--- src/rtl/operand_b_sequencer_if.sv ---
// Operand-B sequencer bus: decode-side instruction fields, memory handshake,
// operand-B select and the memory/MDR/register-file strobes.
interface operand_b_sequencer_if;
  logic       Start;
  logic [1:0] Op;
  logic [5:0] Op3;
  logic       I;
  logic       MOC;
  logic [1:0] MUX_B;
  logic       MAR_Load;
  logic       MEM_Request;
  logic       MEM_RW;
  logic       MDR_Load;
  logic       RF_Write;
  logic       Busy;
  logic       Done;
  logic       Mem_Error;

  modport master (
    output Start, Op, Op3, I, MOC,
    input  MUX_B, MAR_Load, MEM_Request, MEM_RW, MDR_Load, RF_Write, Busy, Done, Mem_Error
  );

  modport slave (
    input  Start, Op, Op3, I, MOC,
    output MUX_B, MAR_Load, MEM_Request, MEM_RW, MDR_Load, RF_Write, Busy, Done, Mem_Error
  );
endinterface

--- src/rtl/operand_b_sequencer.sv ---
// Multi-cycle operand-B select / memory-strobe sequencer for one SPARC instruction at a time.
// Optional MEM_WAIT timeout is enabled by defining OPB_SEQ_TIMEOUT_EN.
module operand_b_sequencer #(
  parameter int TIMEOUT_CYCLES = 16,
  parameter int TMR_W          = 5
) (
  input logic                   Clk,
  input logic                   Reset,
  operand_b_sequencer_if.slave  bus
);

  typedef enum logic [2:0] {
    ST_IDLE     = 3'd0,
    ST_DECODE   = 3'd1,
    ST_EXEC     = 3'd2,
    ST_MEM_ADDR = 3'd3,
    ST_MEM_WAIT = 3'd4,
    ST_LOAD_WB  = 3'd5,
    ST_DONE     = 3'd6
  } state_e;

  if ((TIMEOUT_CYCLES < 32'sd1) || (TIMEOUT_CYCLES >= (32'sd1 <<< TMR_W))) begin : g_bad_cfg
    $error("operand_b_sequencer: TMR_W cannot hold TIMEOUT_CYCLES");
  end

  state_e     state_r, state_s;
  logic [1:0] op_r;
  logic [5:0] op3_r;
  logic       i_r;
  logic       tmo_s;
  logic       timeout_hit_s;

  logic [1:0] mux_b_s, mux_b_r;
  logic       mar_load_s, mar_load_r;
  logic       mem_request_s, mem_request_r;
  logic       mem_rw_s, mem_rw_r;
  logic       rf_write_s, rf_write_r;
  logic       busy_s, busy_r;
  logic       done_s, done_r;
  logic       mem_error_s, mem_error_r;

  // Instruction classes decoded from the latched fields
  logic is_mem_s, is_store_s, is_load_s, is_rdpsr_s, is_alu_s, is_cti_s;
  logic [1:0] addr_sel_s;
  assign is_mem_s   = (op_r == 2'd3);
  assign is_store_s = is_mem_s & op3_r[2] & ~op3_r[3];
  assign is_load_s  = is_mem_s & ~is_store_s;
  assign is_rdpsr_s = (op_r == 2'd2) & (op3_r == 6'h29);
  assign is_alu_s   = (op_r == 2'd2) & ~is_rdpsr_s;
  assign is_cti_s   = (op_r == 2'd0) | (op_r == 2'd1);
  assign addr_sel_s = i_r ? 2'b01 : 2'b00;

`ifdef OPB_SEQ_TIMEOUT_EN
  localparam logic [TMR_W-1:0] TMO_MAX_C  = TMR_W'(TIMEOUT_CYCLES);
  localparam logic [TMR_W-1:0] TMO_LAST_C = TMR_W'(TIMEOUT_CYCLES - 1);
  logic [TMR_W-1:0] timer_r;

  // MEM_WAIT cycle counter, cleared on address issue, saturating at the limit
  always_ff @(posedge Clk) begin
    if (Reset) begin
      timer_r <= '0;
    end else if (state_r == ST_MEM_ADDR) begin
      timer_r <= '0;
    end else if ((state_r == ST_MEM_WAIT) && !bus.MOC && (timer_r != TMO_MAX_C)) begin
      timer_r <= timer_r + TMR_W'(1'b1);
    end else begin
      timer_r <= timer_r;
    end
  end

  assign tmo_s = (timer_r == TMO_LAST_C);
`else
  assign tmo_s = 1'b0;
`endif

  // State register and instruction field latch
  always_ff @(posedge Clk) begin
    if (Reset) begin
      state_r <= ST_IDLE;
      op_r    <= 2'd0;
      op3_r   <= 6'd0;
      i_r     <= 1'b0;
    end else begin
      state_r <= state_s;
      if ((state_r == ST_IDLE) && bus.Start) begin
        op_r  <= bus.Op;
        op3_r <= bus.Op3;
        i_r   <= bus.I;
      end else begin
        op_r  <= op_r;
        op3_r <= op3_r;
        i_r   <= i_r;
      end
    end
  end

  // Next-state logic; MOC on the timeout cycle takes the normal path
  always_comb begin
    state_s       = state_r;
    timeout_hit_s = 1'b0;
    case (state_r)
      ST_IDLE:     state_s = bus.Start ? ST_DECODE : ST_IDLE;
      ST_DECODE:   state_s = is_mem_s ? ST_MEM_ADDR : ST_EXEC;
      ST_EXEC:     state_s = ST_DONE;
      ST_MEM_ADDR: state_s = ST_MEM_WAIT;
      ST_MEM_WAIT: begin
        if (bus.MOC) begin
          state_s = is_load_s ? ST_LOAD_WB : ST_DONE;
        end else if (tmo_s) begin
          state_s       = ST_DONE;
          timeout_hit_s = 1'b1;
        end else begin
          state_s = ST_MEM_WAIT;
        end
      end
      ST_LOAD_WB:  state_s = ST_DONE;
      ST_DONE:     state_s = ST_IDLE;
      default:     state_s = ST_IDLE;
    endcase
  end

  // Moore outputs of the upcoming state, so they can be registered
  always_comb begin
    mux_b_s       = 2'b00;
    mar_load_s    = 1'b0;
    mem_request_s = 1'b0;
    mem_rw_s      = 1'b0;
    rf_write_s    = 1'b0;
    done_s        = 1'b0;
    mem_error_s   = 1'b0;
    busy_s        = (state_s != ST_IDLE);
    case (state_s)
      ST_IDLE:   mux_b_s = 2'b00;
      ST_DECODE: mux_b_s = 2'b00;
      ST_EXEC: begin
        if (is_rdpsr_s) begin
          mux_b_s = 2'b11;
        end else if (is_cti_s | i_r) begin
          mux_b_s = 2'b01;
        end else begin
          mux_b_s = 2'b00;
        end
        rf_write_s = is_alu_s | is_rdpsr_s;
      end
      ST_MEM_ADDR: begin
        mux_b_s    = addr_sel_s;
        mar_load_s = 1'b1;
      end
      ST_MEM_WAIT: begin
        mux_b_s       = addr_sel_s;
        mem_request_s = 1'b1;
        mem_rw_s      = is_store_s;
      end
      ST_LOAD_WB: begin
        mux_b_s    = 2'b10;
        rf_write_s = 1'b1;
      end
      ST_DONE: begin
        done_s      = 1'b1;
        mem_error_s = timeout_hit_s;
      end
      default: mux_b_s = 2'b00;
    endcase
  end

  // Output registers
  always_ff @(posedge Clk) begin
    if (Reset) begin
      mux_b_r       <= 2'b00;
      mar_load_r    <= 1'b0;
      mem_request_r <= 1'b0;
      mem_rw_r      <= 1'b0;
      rf_write_r    <= 1'b0;
      busy_r        <= 1'b0;
      done_r        <= 1'b0;
      mem_error_r   <= 1'b0;
    end else begin
      mux_b_r       <= mux_b_s;
      mar_load_r    <= mar_load_s;
      mem_request_r <= mem_request_s;
      mem_rw_r      <= mem_rw_s;
      rf_write_r    <= rf_write_s;
      busy_r        <= busy_s;
      done_r        <= done_s;
      mem_error_r   <= mem_error_s;
    end
  end

  assign bus.MUX_B       = mux_b_r;
  assign bus.MAR_Load    = mar_load_r;
  assign bus.MEM_Request = mem_request_r;
  assign bus.MEM_RW      = mem_rw_r;
  assign bus.RF_Write    = rf_write_r;
  assign bus.Busy        = busy_r;
  assign bus.Done        = done_r;
  assign bus.Mem_Error   = mem_error_r;
  // Read data must be captured in the same cycle MOC is seen
  assign bus.MDR_Load    = (state_r == ST_MEM_WAIT) & is_load_s & bus.MOC;

endmodule
--- src/flat_wrapper.sv ---
// flat-port wrapper written by rule: the top's interface ports become plain ports
module operand_b_sequencer_flat 
#(
  parameter int TIMEOUT_CYCLES = 16,
  parameter int TMR_W          = 5
)
  (Clk, Reset, bus_Start, bus_Op, bus_Op3, bus_I, bus_MOC, bus_MUX_B, bus_MAR_Load, bus_MEM_Request, bus_MEM_RW, bus_MDR_Load, bus_RF_Write, bus_Busy, bus_Done, bus_Mem_Error);
  operand_b_sequencer_if bus_i ();
  input logic Clk;
  input logic Reset;
  input wire logic [$bits(bus_i.Start)-1:0] bus_Start;
  input wire logic [$bits(bus_i.Op)-1:0] bus_Op;
  input wire logic [$bits(bus_i.Op3)-1:0] bus_Op3;
  input wire logic [$bits(bus_i.I)-1:0] bus_I;
  input wire logic [$bits(bus_i.MOC)-1:0] bus_MOC;
  output wire logic [$bits(bus_i.MUX_B)-1:0] bus_MUX_B;
  output wire logic [$bits(bus_i.MAR_Load)-1:0] bus_MAR_Load;
  output wire logic [$bits(bus_i.MEM_Request)-1:0] bus_MEM_Request;
  output wire logic [$bits(bus_i.MEM_RW)-1:0] bus_MEM_RW;
  output wire logic [$bits(bus_i.MDR_Load)-1:0] bus_MDR_Load;
  output wire logic [$bits(bus_i.RF_Write)-1:0] bus_RF_Write;
  output wire logic [$bits(bus_i.Busy)-1:0] bus_Busy;
  output wire logic [$bits(bus_i.Done)-1:0] bus_Done;
  output wire logic [$bits(bus_i.Mem_Error)-1:0] bus_Mem_Error;
  assign bus_i.Start = bus_Start;
  assign bus_i.Op = bus_Op;
  assign bus_i.Op3 = bus_Op3;
  assign bus_i.I = bus_I;
  assign bus_i.MOC = bus_MOC;
  assign bus_MUX_B = bus_i.MUX_B;
  assign bus_MAR_Load = bus_i.MAR_Load;
  assign bus_MEM_Request = bus_i.MEM_Request;
  assign bus_MEM_RW = bus_i.MEM_RW;
  assign bus_MDR_Load = bus_i.MDR_Load;
  assign bus_RF_Write = bus_i.RF_Write;
  assign bus_Busy = bus_i.Busy;
  assign bus_Done = bus_i.Done;
  assign bus_Mem_Error = bus_i.Mem_Error;
  operand_b_sequencer #(.TIMEOUT_CYCLES(TIMEOUT_CYCLES), .TMR_W(TMR_W)) u_core (.Clk(Clk), .Reset(Reset), .bus(bus_i));
endmodule
--- config.mk ---
export PLATFORM = asap7
export DESIGN_NAME = operand_b_sequencer_flat
export DESIGN_NICKNAME = d
export VERILOG_FILES = /design/src/rtl/operand_b_sequencer_if.sv /design/src/rtl/operand_b_sequencer.sv /design/src/flat_wrapper.sv
export SDC_FILE = /design/constraint.sdc
export NUM_CORES = 1
export LEC_CHECK = 0
export BUFFER_PORTS_ARGS = -buffer_cell BUFx2_ASAP7_75t_R
export CAP_MARGIN = 10
export CORE_MARGIN = 1
export CORE_UTILIZATION = 45
export CORNER = TC
export CTS_CLUSTER_SIZE = 16
export DETAILED_ROUTE_END_ITERATION = 8
export PLACE_DENSITY = 0.72
export RECOVER_POWER = 25
export SLEW_MARGIN = 15
export SYNTH_ARGS = -nofsm -noshare
export SYNTH_HDL_FRONTEND = slang
export SYNTH_SLANG_ARGS = --single-unit
--- constraint.sdc ---
# times in ps, capacitances in fF
create_clock -name Clk -period 215 [get_ports Clk]
set_input_delay 43 -clock Clk [delete_from_list [all_inputs] [get_ports Clk]]
set_output_delay 43 -clock Clk [all_outputs]
set_load 2 [all_outputs]
After elaboration in Yosys (flattened, before gate mapping)
Index checks and enable logic that the tools add are counted.
{ "totals": {"output_inout_bits": 10, "wordCells": 59, "register_bits": 20, "inputBits": 13} }
{ "classes": {"reduce_logical": 7, "mux": 13, "bitwise_logic": 14, "eq_ne": 14} }
{ "op_table": {"columns": ["cell", "count"], "rows": [
  ["$eq A3 B3 Y1 const B", 5],
  ["$pmux W3 S5", 1],
  ["$eq A3 B2 Y1 const B", 4],
  ["$and A1 B1 Y1", 7],
  ["$mux W1", 7],
  ["$eq A6 B6 Y1 const B", 1],
  ["$pmux W2 S3", 1],
  ["$reduce_or A2 Y1", 3],
  ["$eq A2 B2 Y1 const B", 2],
  ["$mux W2", 2],
  ["$not A1 Y1", 4],
  ["$eq A3 B1 Y1 const B", 1],
  ["$logic_not A3 Y1", 1],
  ["$mux W3", 1],
  ["$or A1 B1 Y1", 3],
  ["$reduce_bool A3 Y1", 1],
  ["$eq A2 B1 Y1 const B", 1],
  ["$logic_not A2 Y1", 1],
  ["$pmux W1 S2", 1],
  ["$logic_and A1 B1 Y1", 1]
]} }

Longest topological paths before layout
Gate-level depths: netlist of the first run.
{ "logic_depth": {"ltp_word": 11, "mapped_depth": 7, "mapped_depth_nobuf": 6} }

Worst setup path after synthesis of the first run
Ideal clock, no wire load.
{ "synth_timing": {"path_kind": "reg-to-reg", "from": "register u_core.state_r[0]", "to": "register u_core.op_r[0]", "setup_ps": 20.1, "t_required_ps": 194.9, "arrival_ps": 200.9, "n_path_buf": 1, "setup_slack_ps": -6.0, "path_stages_with_launch": 6, "synth_period_minus_slack_ps": 221.0, "cell_sequence": "DFFHQNx1 INVx1 OR3x1 BUFx2 NAND2x1 OA211x2"} }
{ "synth_via": {"elab_chain_cells": 2} }
{ "synth_rtl": {"columns": ["element", "line_no", "source"], "rows": [
  ["from (decl)", "operand_b_sequencer.sv:26", "state_e state_r, state_s;"],
  ["from (signal assigned)", "operand_b_sequencer.sv:84", "state_r <= state_s;"],
  ["$logic_not A3 Y1", "operand_b_sequencer.sv:85", "if ((state_r == ST_IDLE) && bus.Start) begin"],
  ["$logic_and A1 B1 Y1", "operand_b_sequencer.sv:85", null],
  ["to (signal assigned)", "operand_b_sequencer.sv:86", "op_r <= bus.Op;"],
  ["to (signal assigned)", "operand_b_sequencer.sv:90", "op_r <= op_r;"],
  ["to (decl)", "operand_b_sequencer.sv:27", "logic [1:0] op_r;"]
]} }
No other way between the ends.
A chain may end at the register's enable or synchronous reset.

Final worst setup path of the first run
{ "layout_timing": {"from": "register u_core.state_r[1]", "to": "output bus_MDR_Load"} }
{ "layout_via": {"elab_chain_cells": 3} }
{ "layout_rtl": {"columns": ["element", "line_no", "source"], "rows": [
  ["$eq A3 B3 Y1", "operand_b_sequencer.sv:198", "assign bus.MDR_Load = (state_r == ST_MEM_WAIT) & is_load_s & bus.MOC;"],
  ["$and A1 B1 Y1 (2 in a row)", "operand_b_sequencer.sv:198", null],
  ["to (decl)", "flat_wrapper.sv:20", "output wire logic [$bits(bus_i.MDR_Load)-1:0] bus_MDR_Load;"]
]} }
No other way between the ends.

==> key figures, run 1 <==
Critical path
  – Most common cell on crit path: BUFx6f
  – Data required time of the worst path: 172 ps
  – Gate family responsible for the most delay along the worst path: simple AND/OR/NAND/NOR gates
  – Arr. time, crit path: roughly 220 ps
  – CP max stage cell: DFFHQNx1
  – Critical path class: flip-flop to primary output
  – Critical Path, Cell by Cell: BUFx6f > NAND2x2 > OR3x1 > OR2x2 > INVx2 > BUFx6f
  – Critical Path Source Type: flip-flop
  – Highest cell delay on the worst timing path: 60 ps
  – Total buffers and inverters traversed by the critical path: 3
  – Crit path capture type: primary output
  – Largest driver fanout on the critical path: 2

Floorplanning
  – Std-Cell Rows: 19
  – Die boundary height: 7.45 um
  – Core area: ~28 um2
  – Full die area: 55.5 um2
  – Horiz. Die Dim: 7.45 um
  – I/O Pins: 23
  – Initial cell density of the core: 48.3%

Routing
  – Avg WL per Cell: 1.32 um
  – DRC viols: 0
  – First-pass detailed-route iteration total: 2
  – Via density: 5.37
  – Routed wire length: 253 um
  – Vias post-DR: 1026
  – DRC marker count from the first detailed-route iteration: 12
  – Post-DRT Antenna Nets: 0

Synthesis
  – Adder-cell share of the synthesized area: 0%
  – Area fraction in compound gates after synthesis: 17.1%
  – Area of the mapped netlist: around 13 um2
  – Gate count of the mapped netlist: about 110
  – Count of state elements after synthesis: 20
  – Part of the Yosys area used for sequential elements: 43.6%
  – Basic-gate share of the synthesized area counting and, or, nand and nor cells: 26.5%
  – Cell taking the most area after synthesis: DFFHQNx1
  – Area fraction of the dominant cell type after synthesis: 43.6%
  – Parity-gate share of the synthesized area counting xor and xnor cells: roughly 1.2%
  – Count of different cell masters after synthesis: 22
  – Dominant combinational cell family by area after synthesis: simple AND/OR/NAND/NOR gates
  – Nets in the synthesized netlist: 121
  – Warnings from Yosys: 1
  – Synthesized area per cell: 0.124 um2
  – Largest cells by area after synthesis: DFFHQNx1 44%, OA211x2 10%, NAND2x1 7.9%, INVx1 5.9%, NOR2x1 4.6%

Power
  – Power density over the cells: 18300 nW/um2
  – Leakage power figure: 19.1 nW
  – Highest ir drop seen on vdd: 8.62 mV

Finish
  – Number of standard cells in the final layout excluding fillers: 191
  – Number of antenna diodes: 0
  – Area taken by multi-input logic gates: 6.07 um2
  – Synth-to-layout area growth: 40.7%
  – Count of filler cells inserted in the layout: 135
  – Most frequent cells in the layout: 23 x BUFx2, 20 x DFFHQNx1, 17 x BUFx3
  – Nets@finish: 167
  – Area taken by flip-flops and latches: 5.83 um2
  – Core utilization of the finished layout: ~68%
  – Share of post-route cells with drive strength above 1: 52.3%
  – Commonest non-fill, non-tap cell in the layout: BUFx2

GRT
  – Sum of overflow across all layers after global routing: 0
  – GR peak layer: M2
  – Vias in the first global route: 990
  – Global routing usage summed across all routing layers: roughly 5.5%
  – M3 global-route usage: between 10% and 20%
  – GR Util M4: 2.17%
  – Wire length of the first global-routing pass: 404 um
  – M2 usage in global routing: 12.0%
  – Maximum number of pins on one net before global-route repair: 13

Timing
  – Actual slew at the worst max-slew pin: roughly 51 ps
  – Worst Slack Setup Final: -52.9 ps
  – Fin crit share: 125%
  – Setup repair after global routing missed its margin: true
  – Timing-limited maximum frequency: 3.73 GHz
  – Slew margin rel.: 84.1%
  – Post-route minimum period: approximately 270 ps
  – Max-slew violation total from the final report: 0
  – Worst hold-check slack: 12.9 ps
  – Final Hold Viols: 0
  – Clock skew after layout: around 4.8 ps
  – Final setup vio count: 18

Hold path
  – Min-Delay Path Class: primary input to flip-flop

Placed design
  – Final weighted congestion of routability-driven global placement: a little under 0.5
  – HPWL after detailed placement: 175 um
  – IO buf count: 21
  – Placed cell count: 172

Clock network
  – Cts-stage hold buffer count: 0
  – Deepest clock path buffer count: 2
  – H-tree depth reported by CTS: 1
  – Clock tree root buffer cell: BUFx2
  – Clock Pin Slew Worst Setup and Hold Paths: between 30 and 40 ps
  – CTS tree: done
  – Number of clock sinks seen by CTS: 20
  – Clock latency at the later pin of the worst-skew pair: 47 ps
  – Number of CTS-inserted buffers: 3

Flow run
  – Max-Cap Viols: 0

Run status
  – Outcome: finished with violations
  – Failing checks: negative setup slack
-- worst paths after layout --
kind,start,endpoint,slack (ps),cells after the start
max,u_core.state_r[1]$_SDFF_PP0_,bus_MDR_Load,-53,6
min,Reset,u_core.bus.MAR_Load$_SDFF_PP0_,13,2
max reg2reg,u_core.state_r[1]$_SDFF_PP0_,u_core.op3_r[2]$_SDFFE_PP0P_,-37,8
min reg2reg,u_core.op3_r[3]$_SDFFE_PP0P_,u_core.bus.MEM_RW$_SDFF_PP0_,75,2
-- cells in the mapped netlist --
master / instances
OA21x2: 3
OA211x2: 12
OR3x1: 5
OR2x2: 1
NOR2x1: 7
AO32x1: 1
NAND2x1: 12
BUFx6f: 2
AND4x1: 2
AND3x1: 4
OR4x1: 1
TIELOx1: 1
BUFx2: 5
AO21x1: 4
DFFHQNx1: 20
AND5x1: 1
NAND2x2: 1
XNOR2x2: 1
AND2x2: 5
INVx1: 18
INVx2: 1
OAI21x1: 1
-- layout make-up --
type                       instances  share of cell area, %
multi-input combinational         61                   32.2
sequential                        20                   31.0
timing repair buffer              48                   24.2
tap                               38                   5.89
inverter                          19                   4.65
clock buffer                       4                   1.78
tie                                1                  0.233
-- repair_timing --
| action | in CTS | in global routing |
|---|---|---|
| pin swaps | 4 | 19 |
| setup endpoints to repair | 15 | 17 |
| gates resized for setup | 10 | 8 |
| gates cloned | 1 | 0 |
| setup buffers | 8 | 6 |
-- worst reg2reg max path: cells and delay by family (launching register included) --
family                 cells  stage delay, ps
AND/OR/NAND/NOR            3              68
flip-flops                 1              60
buffers and inverters      4              83
AO/OA/AOI/OAI              1              28
-- cell families (layout without fill, tap and decap cells) --
logic type	after synthesis	in the layout
and+or+nand+nor	39	39
other	1	1
AOI/OAI and AO/OA	21	21
xor gates and xnor gates	1	1
DFF	20	20
buffers and inverters	26	71
-- per-stage QoR --
step	worst slack [ps]	setup TNS, ps	area [um2]	power [W]
2_1_floorplan	1.48	0	13.4	0.000234
3_3_place_gp	-7.97	-50.7	16.6	0.000257
3_5_place_dp	-8.86	-77.0	16.6	0.000258
4_1_cts	-48.1	-355	18.0	0.000329
5_1_grt	-59.4	-656	18.8	0.000355
6_report	-52.9	-576	18.8	0.000345
-- registers in the layout, summed over array words and instances (netlist names), 2 cells and up --
register          flops
u_core.op3_r          6
u_core.state_r        3
u_core.bus.MUX_B      2
u_core.op_r           2
-- power by group --
| part | leakage (nW) | switching [W] | internal, W | total [W] |
|---|---|---|---|---|
| Combinational | 14.3 | 0.0000582 | 0.0000833 | 0.000142 |
| Clock | 0.341 | 0.0000342 | 0.0000229 | 0.0000572 |
| Sequential | 4.47 | 0.0000120 | 0.000134 | 0.000146 |
-- layer usage --
metal	wire length [um]	part of all wire, %	up-vias
M7	0	0	-
M6	0	0	0
M5	9	3.6	0
M4	23	9.1	10
M3	119	47	64
M2	100	40	514
M1	-	-	438
(Power assumes the default switching activity.)
==> inputs of run 2 (changes only) <==
- CORE_UTILIZATION: 45 -> 48
- PLACE_DENSITY: 0.72 -> 0.76
==> run 2 against run 1 <==
The flow still finishes with violations (negative setup slack); maximum frequency increased by 3.6%; design area decreased by 3.6%; utilization decreased by 0.45 points; clock power about the same; flip-flop and latch count unchanged; critical endpoint unchanged.
==> key figures, run 2 (synthesis results as in run 1) <==
Finish
  – Synth-to-layout area growth: 35.5%
  – Most frequent cells in the layout: 24 x BUFx2, 20 x DFFHQNx1, 15 x INVx1, 15 x BUFx3, 12 x OA211x2
  – Registers with the highest flip-flop counts: u_core.op3_r x6, u_core.state_r x3
  – Register name with the most flops: u_core.op3_r
  – Commonest non-fill, non-tap cell in the layout: BUFx2
  – Core utilization of the finished layout: 67.4%
  – Share of post-route cells with drive strength above 1: 52.4%
  – Nets@finish: approximately 160
  – Max FFs per register: 6
  – Number of antenna diodes: 0

Power
  – Highest ir drop seen on vdd: roughly 7.4 mV
  – Power density over the cells: roughly 18000 nW/um2
  – Leakage power figure: 17.4 nW

Critical path
  – Crit path capture type: primary output
  – Worst r2r path cells: 6
  – Arr. time, crit path: 216 ps
  – Critical Path Source Type: flip-flop
  – Largest driver fanout on the critical path: 3
  – Critical path class: flip-flop to primary output
  – Data required time of the worst path: 172 ps

Routing
  – Vias post-DR: 984
  – First-pass detailed-route iteration total: 3
  – DRC viols: 0
  – M4 Wirelength: 22 um
  – Via density: 5.32
  – Highest layer used for signal routing: M5
  – Routed wire length: 242 um
  – Wl on M2: 86 um
  – Avg WL per Cell: 1.31 um
  – Post-DRT Antenna Nets: 0
  – DRC marker count from the first detailed-route iteration: 7
  – Wire length on M3: 125 um

Timing
  – Final setup vio count: 14
  – Total negative slack: -117 ps
  – Slew margin rel.: 84.0%
  – Timing-limited maximum frequency: 3.87 GHz
  – Clock skew after layout: 4.60 ps
  – Actual slew at the worst max-slew pin: roughly 51 ps
  – Max-slew violation total from the final report: 0
  – Worst hold-check slack: ~14 ps
  – Fin crit share: 120%
  – Setup repair after global routing missed its margin: true
  – Final Hold Viols: 0
  – Worst Slack Setup Final: -43.6 ps
  – Post-route minimum period: 259 ps

GRT
  – Global routing usage summed across all routing layers: 6.23%
  – Vias in the first global route: roughly 1000
  – Maximum number of pins on one net before global-route repair: 13
  – Wire length of the first global-routing pass: 414 um
  – Sum of overflow across all layers after global routing: 0

Clock network
  – H-tree depth reported by CTS: 1
  – Number of clock sinks seen by CTS: 20
  – Clock latency at the later pin of the worst-skew pair: 47 ps
  – Number of CTS-inserted buffers: 3
  – CTS tree: done
  – Deepest clock path buffer count: 2
  – Clock Pin Slew Worst Setup and Hold Paths: approximately 36 ps
  – Clock tree root buffer cell: BUFx2

Run status
  – Failing checks: negative setup slack
  – Outcome: finished with violations

Floorplanning
  – Die boundary height: 7.28 um
  – I/O Pins: 23
  – Core area: 26.9 um2
  – Std-Cell Rows: 19
  – Horiz. Die Dim: 7.28 um
  – Full die area: around 53 um2
  – Initial cell density of the core: 49.8%

Placed design
  – HPWL after detailed placement: approximately 180 um
  – Final weighted congestion of routability-driven global placement: 0.474
  – Worst slack, placed: -6.06 ps
  – IO buf count: 21

Hold path
  – Min-Delay Path Class: primary input to flip-flop
  – Number of cells on the worst hold path: 2

Flow run
  – Max-Cap Viols: 0
-- run 2: stage by stage --
| stage | power (W) | cell area [um2] | std cells |
|---|---|---|---|
| after CTS | 0.000326 | 17.7 | 184 |
| after global placement | 0.000258 | 16.7 | 174 |
| final | 0.000333 | 18.1 | 185 |
| after global routing | 0.000343 | 18.1 | 185 |
| after detailed placement | 0.000260 | 16.7 | 174 |
| after floorplan | 0.000234 | 13.4 | 108 |
-- run 2: what timing repair did --
action,CTS,global route
pin swaps,11,9
endpoints found under the setup margin,11,16
setup buffers,4,1
cloned,2,0
hold buffers,0,0
gates resized for setup,10,6
-- run 2: final cells by class --
type / instances / area, um2
Timing Repair Buffer: 42 / 3.72
Fill cell: 148 / 8.75
Sequential cell: 20 / 5.83
Tap cell: 38 / 1.11
Tie cell: 1 / 0.0437
Inverter: 19 / 0.904
Clock buffer: 4 / 0.335
Multi-Input combinational cell: 61 / 6.18
-- run 2: power breakdown --
part / switching (W) / internal (W) / leakage [nW]
clock: 0.0000341 / 0.0000229 / 0.341
combinational: 0.0000575 / 0.0000732 / 12.5
sequential: 0.0000116 / 0.000134 / 4.47
-- run 2: final timing paths --
path                                 from                            to  slack, ps
min                                 Reset  u_core.state_r[0]$_SDFF_PP0_         14
max reg2reg  u_core.state_r[1]$_SDFF_PP0_       u_core.i_r$_SDFFE_PP0P_        -10
min reg2reg  u_core.op3_r[3]$_SDFFE_PP0P_  u_core.bus.MEM_RW$_SDFF_PP0_         75
max          u_core.state_r[1]$_SDFF_PP0_                  bus_MDR_Load        -44
-- run 2: critical path, stage by stage, from the launching register on --
cell and delay (ps):
DFFHQNx1 64, NAND2x1 14, OR3x1 34, OR2x2 28, INVx2 11, BUFx6f 17
-- run 2: routing by layer --
layer  global-route usage (%)  up-vias
M1                          -      426
M6                          0        0
M5                       2.41        0
M4                       2.27       12
M3                       13.1       59
M7                          0        -
M2                       12.5      487
==> inputs of run 3 (changes only) <==
==> constraint.sdc (replaced) <==
# times in ps, capacitances in fF
create_clock -name Clk -period 215 [get_ports Clk]
set_input_delay 32.25 -clock Clk [delete_from_list [all_inputs] [get_ports Clk]]
set_output_delay 32.25 -clock Clk [all_outputs]
set_load 2 [all_outputs]
==> run 3 against run 2 <==
The flow still finishes with violations (negative setup slack); largest cell class unchanged; design area down 0.32%; first-iteration DRC count up 140%; clock power down 9.3%; flip-flop and latch count unchanged; maximum frequency up 2.3%; sequential power about the same; utilization down 0.22 points; critical path type unchanged; register-to-register slack worse by 8 ps; total power down 2.6%; hold slack worse by 9.7 ps.
==> key figures, run 3 (synthesis results as in run 1) <==
Critical path
  – Crit path capture type: primary output
  – CP max stage cell: DFFHQNx1
  – Critical Path Source Type: flip-flop
  – Total buffers and inverters traversed by the critical path: 3
  – Largest driver fanout on the critical path: 2
  – Register-to-register path setup slack: -18 ps
  – Gate family responsible for the most delay along the worst path: flip-flops
  – Worst r2r dst: u_core.bus.RF_Write$_SDFF_PP0_
  – Worst r2r path cells: 7
  – Data required time of the worst path: 183 ps
  – Critical path class: flip-flop to primary output
  – Critical Path, Cell by Cell: BUFx6f > OR3x1 > OR2x2 > INVx2 > BUFx3
  – Highest cell delay on the worst timing path: 63 ps
  – Worst R2R Start: u_core.state_r[2]$_SDFF_PP0_
  – Arr. time, crit path: 220 ps

Clock network
  – Clock Pin Slew Worst Setup and Hold Paths: 34 ps
  – Deepest clock path buffer count: 2
  – Cts-stage hold buffer count: 0
  – Clock latency at the later pin of the worst-skew pair: 48 ps
  – CTS tree: done
  – Number of CTS-inserted buffers: 3
  – H-tree depth reported by CTS: 1
  – Number of clock sinks seen by CTS: 20
  – Clock tree root buffer cell: BUFx2

Routing
  – Wl on M2: 86 um
  – Routed wire length: 239 um
  – Wire length on M3: 119 um
  – DRC viols: 0
  – DRC marker count from the first detailed-route iteration: 17
  – Post-DRT Antenna Nets: 0
  – Via density: approximately 5.5
  – Avg WL per Cell: between 1 and 1.5 um
  – First-pass detailed-route iteration total: 2
  – Vias post-DR: approximately 1000
  – M4 Wirelength: 22 um

Timing
  – Max-slew violation total from the final report: 0
  – Actual slew at the worst max-slew pin: 50.5 ps
  – Timing-limited maximum frequency: around 4.0 GHz
  – Final Hold Viols: 0
  – Post-route minimum period: 253 ps
  – Clock skew after layout: 5.42 ps
  – Setup repair after global routing missed its margin: true
  – Fin crit share: 118%
  – Final setup vio count: 17
  – Worst Slack Setup Final: -37.7 ps
  – Slew margin rel.: 84.2%

Floorplanning
  – I/O Pins: 23
  – Initial cell density of the core: between 40% and 50%
  – Core area: 26.9 um2
  – Std-Cell Rows: 19
  – Die boundary height: 7.28 um
  – Horiz. Die Dim: slightly above 7 um
  – Full die area: roughly 53 um2

GRT
  – Vias in the first global route: between 900 and 1000
  – Wire length of the first global-routing pass: 377 um
  – Maximum number of pins on one net before global-route repair: 21
  – Global routing usage summed across all routing layers: under 10%
  – Sum of overflow across all layers after global routing: 0

Finish
  – Registers with the highest flip-flop counts: u_core.op3_r x6, u_core.state_r x3
  – Most frequent cells in the layout: 25 x BUFx2, 20 x DFFHQNx1, 19 x BUFx3
  – Share of post-route cells with drive strength above 1: 50.7%
  – Count of filler cells inserted in the layout: 150
  – Number of antenna diodes: 0
  – Synth-to-layout area growth: 35.1%
  – Register name with the most flops: u_core.op3_r
  – Core utilization of the finished layout: 67.2%
  – Nets@finish: 164
  – Max FFs per register: 6
  – Commonest non-fill, non-tap cell in the layout: BUFx2
  – Post-route standard cell area excluding fillers: 18.1 um2

Power
  – Highest ir drop seen on vdd: between 8 and 9 mV
  – Leakage power figure: 17.5 nW
  – Power density over the cells: 18000 nW/um2

Placed design
  – Final weighted congestion of routability-driven global placement: approximately 0.48
  – IO buf count: 21
  – Worst slack, placed: -3.41 ps
  – Instance area after placement: 16.3 um2
  – HPWL after detailed placement: 167 um

Hold path
  – Number of cells on the worst hold path: 2
  – Hold_sp: Reset
  – Endpoint with the worst hold slack: u_core.bus.MAR_Load$_SDFF_PP0_
  – Min-Delay Path Class: primary input to flip-flop

Flow run
  – Max-Cap Viols: 0

Run status
  – Outcome: finished with violations
  – Failing checks: negative setup slack
-- run 3: cell count changes in the layout (fill, tap and decap cells not counted), moves of 2 or more --
| cell | change |
|---|---|
| BUFx3 | +4 |
| BUFx6f | -2 |
| NAND2x1 | +2 |
| NAND2x2 | -2 |
-- run 3: per-layer routing --
layer  track usage [%]  part of all wire (%)  vias up
M4                2.19                   9.2       16
M5                2.74                   4.6        0
M7                   0                     0        -
M2                11.9                    36      528
M6                   0                     0        0
M3                10.7                    50       56
M1                   -                     -      432
-- run 3: through the flow --
stage / hold slack, ps / power [W] / TNS, ps / cells
after floorplan: 51.7 / 0.000234 / 0 / 108
after global placement: 59.8 / 0.000254 / -0.102 / 170
after detailed placement: 60.2 / 0.000255 / -5.66 / 170
after CTS: 3.46 / 0.000314 / -69.8 / 183
after global routing: 2.86 / 0.000335 / -285 / 188
final: 4.12 / 0.000325 / -181 / 188
-- run 3: worst max path at each step --
stage | start | to | slack, ps | depth (start not counted)
after floorplan | u_core.state_r[0]$_SDFF_PP0_ | u_core.op_r[0]$_SDFFE_PP0P_ | 1 | 5
after global placement | u_core.state_r[1]$_SDFF_PP0_ | u_core.bus.MUX_B[0]$_SDFF_PP0_ | -0.1 | 5
after detailed placement | u_core.state_r[1]$_SDFF_PP0_ | u_core.bus.MUX_B[0]$_SDFF_PP0_ | -3 | 5
after CTS | u_core.state_r[2]$_SDFF_PP0_ | bus_MDR_Load | -39 | 5
after global routing | u_core.state_r[2]$_SDFF_PP0_ | bus_MDR_Load | -45 | 5
final | u_core.state_r[2]$_SDFF_PP0_ | bus_MDR_Load | -38 | 5
-- run 3: area by class of cell --
type,count,area (um2),area share (%)
inverter,19,0.889,4.92
tap,38,1.11,6.13
multi-input combinational,61,6.05,33.5
timing repair buffer,45,3.85,21.3
tie,1,0.0437,0.242
clock inverter,1,0.0729,0.404
sequential,20,5.83,32.3
clock buffer,3,0.219,1.21
-- run 3: what timing repair did --
action	4_1_cts	5_1_grt
hold endpoints to repair	0	0
gates cloned	0	2
resized for setup	5	5
pin swaps	4	16
setup endpoints to repair	5	16
setup buffers	9	4
-- run 3: report_power, final --
| group | leakage, nW | total (W) | switching [W] | internal (W) |
|---|---|---|---|---|
| registers | 4.47 | 0.000145 | 0.0000114 | 0.000134 |
| clock network | 0.281 | 0.0000517 | 0.0000352 | 0.0000164 |
| logic | 12.7 | 0.000128 | 0.0000557 | 0.0000720 |
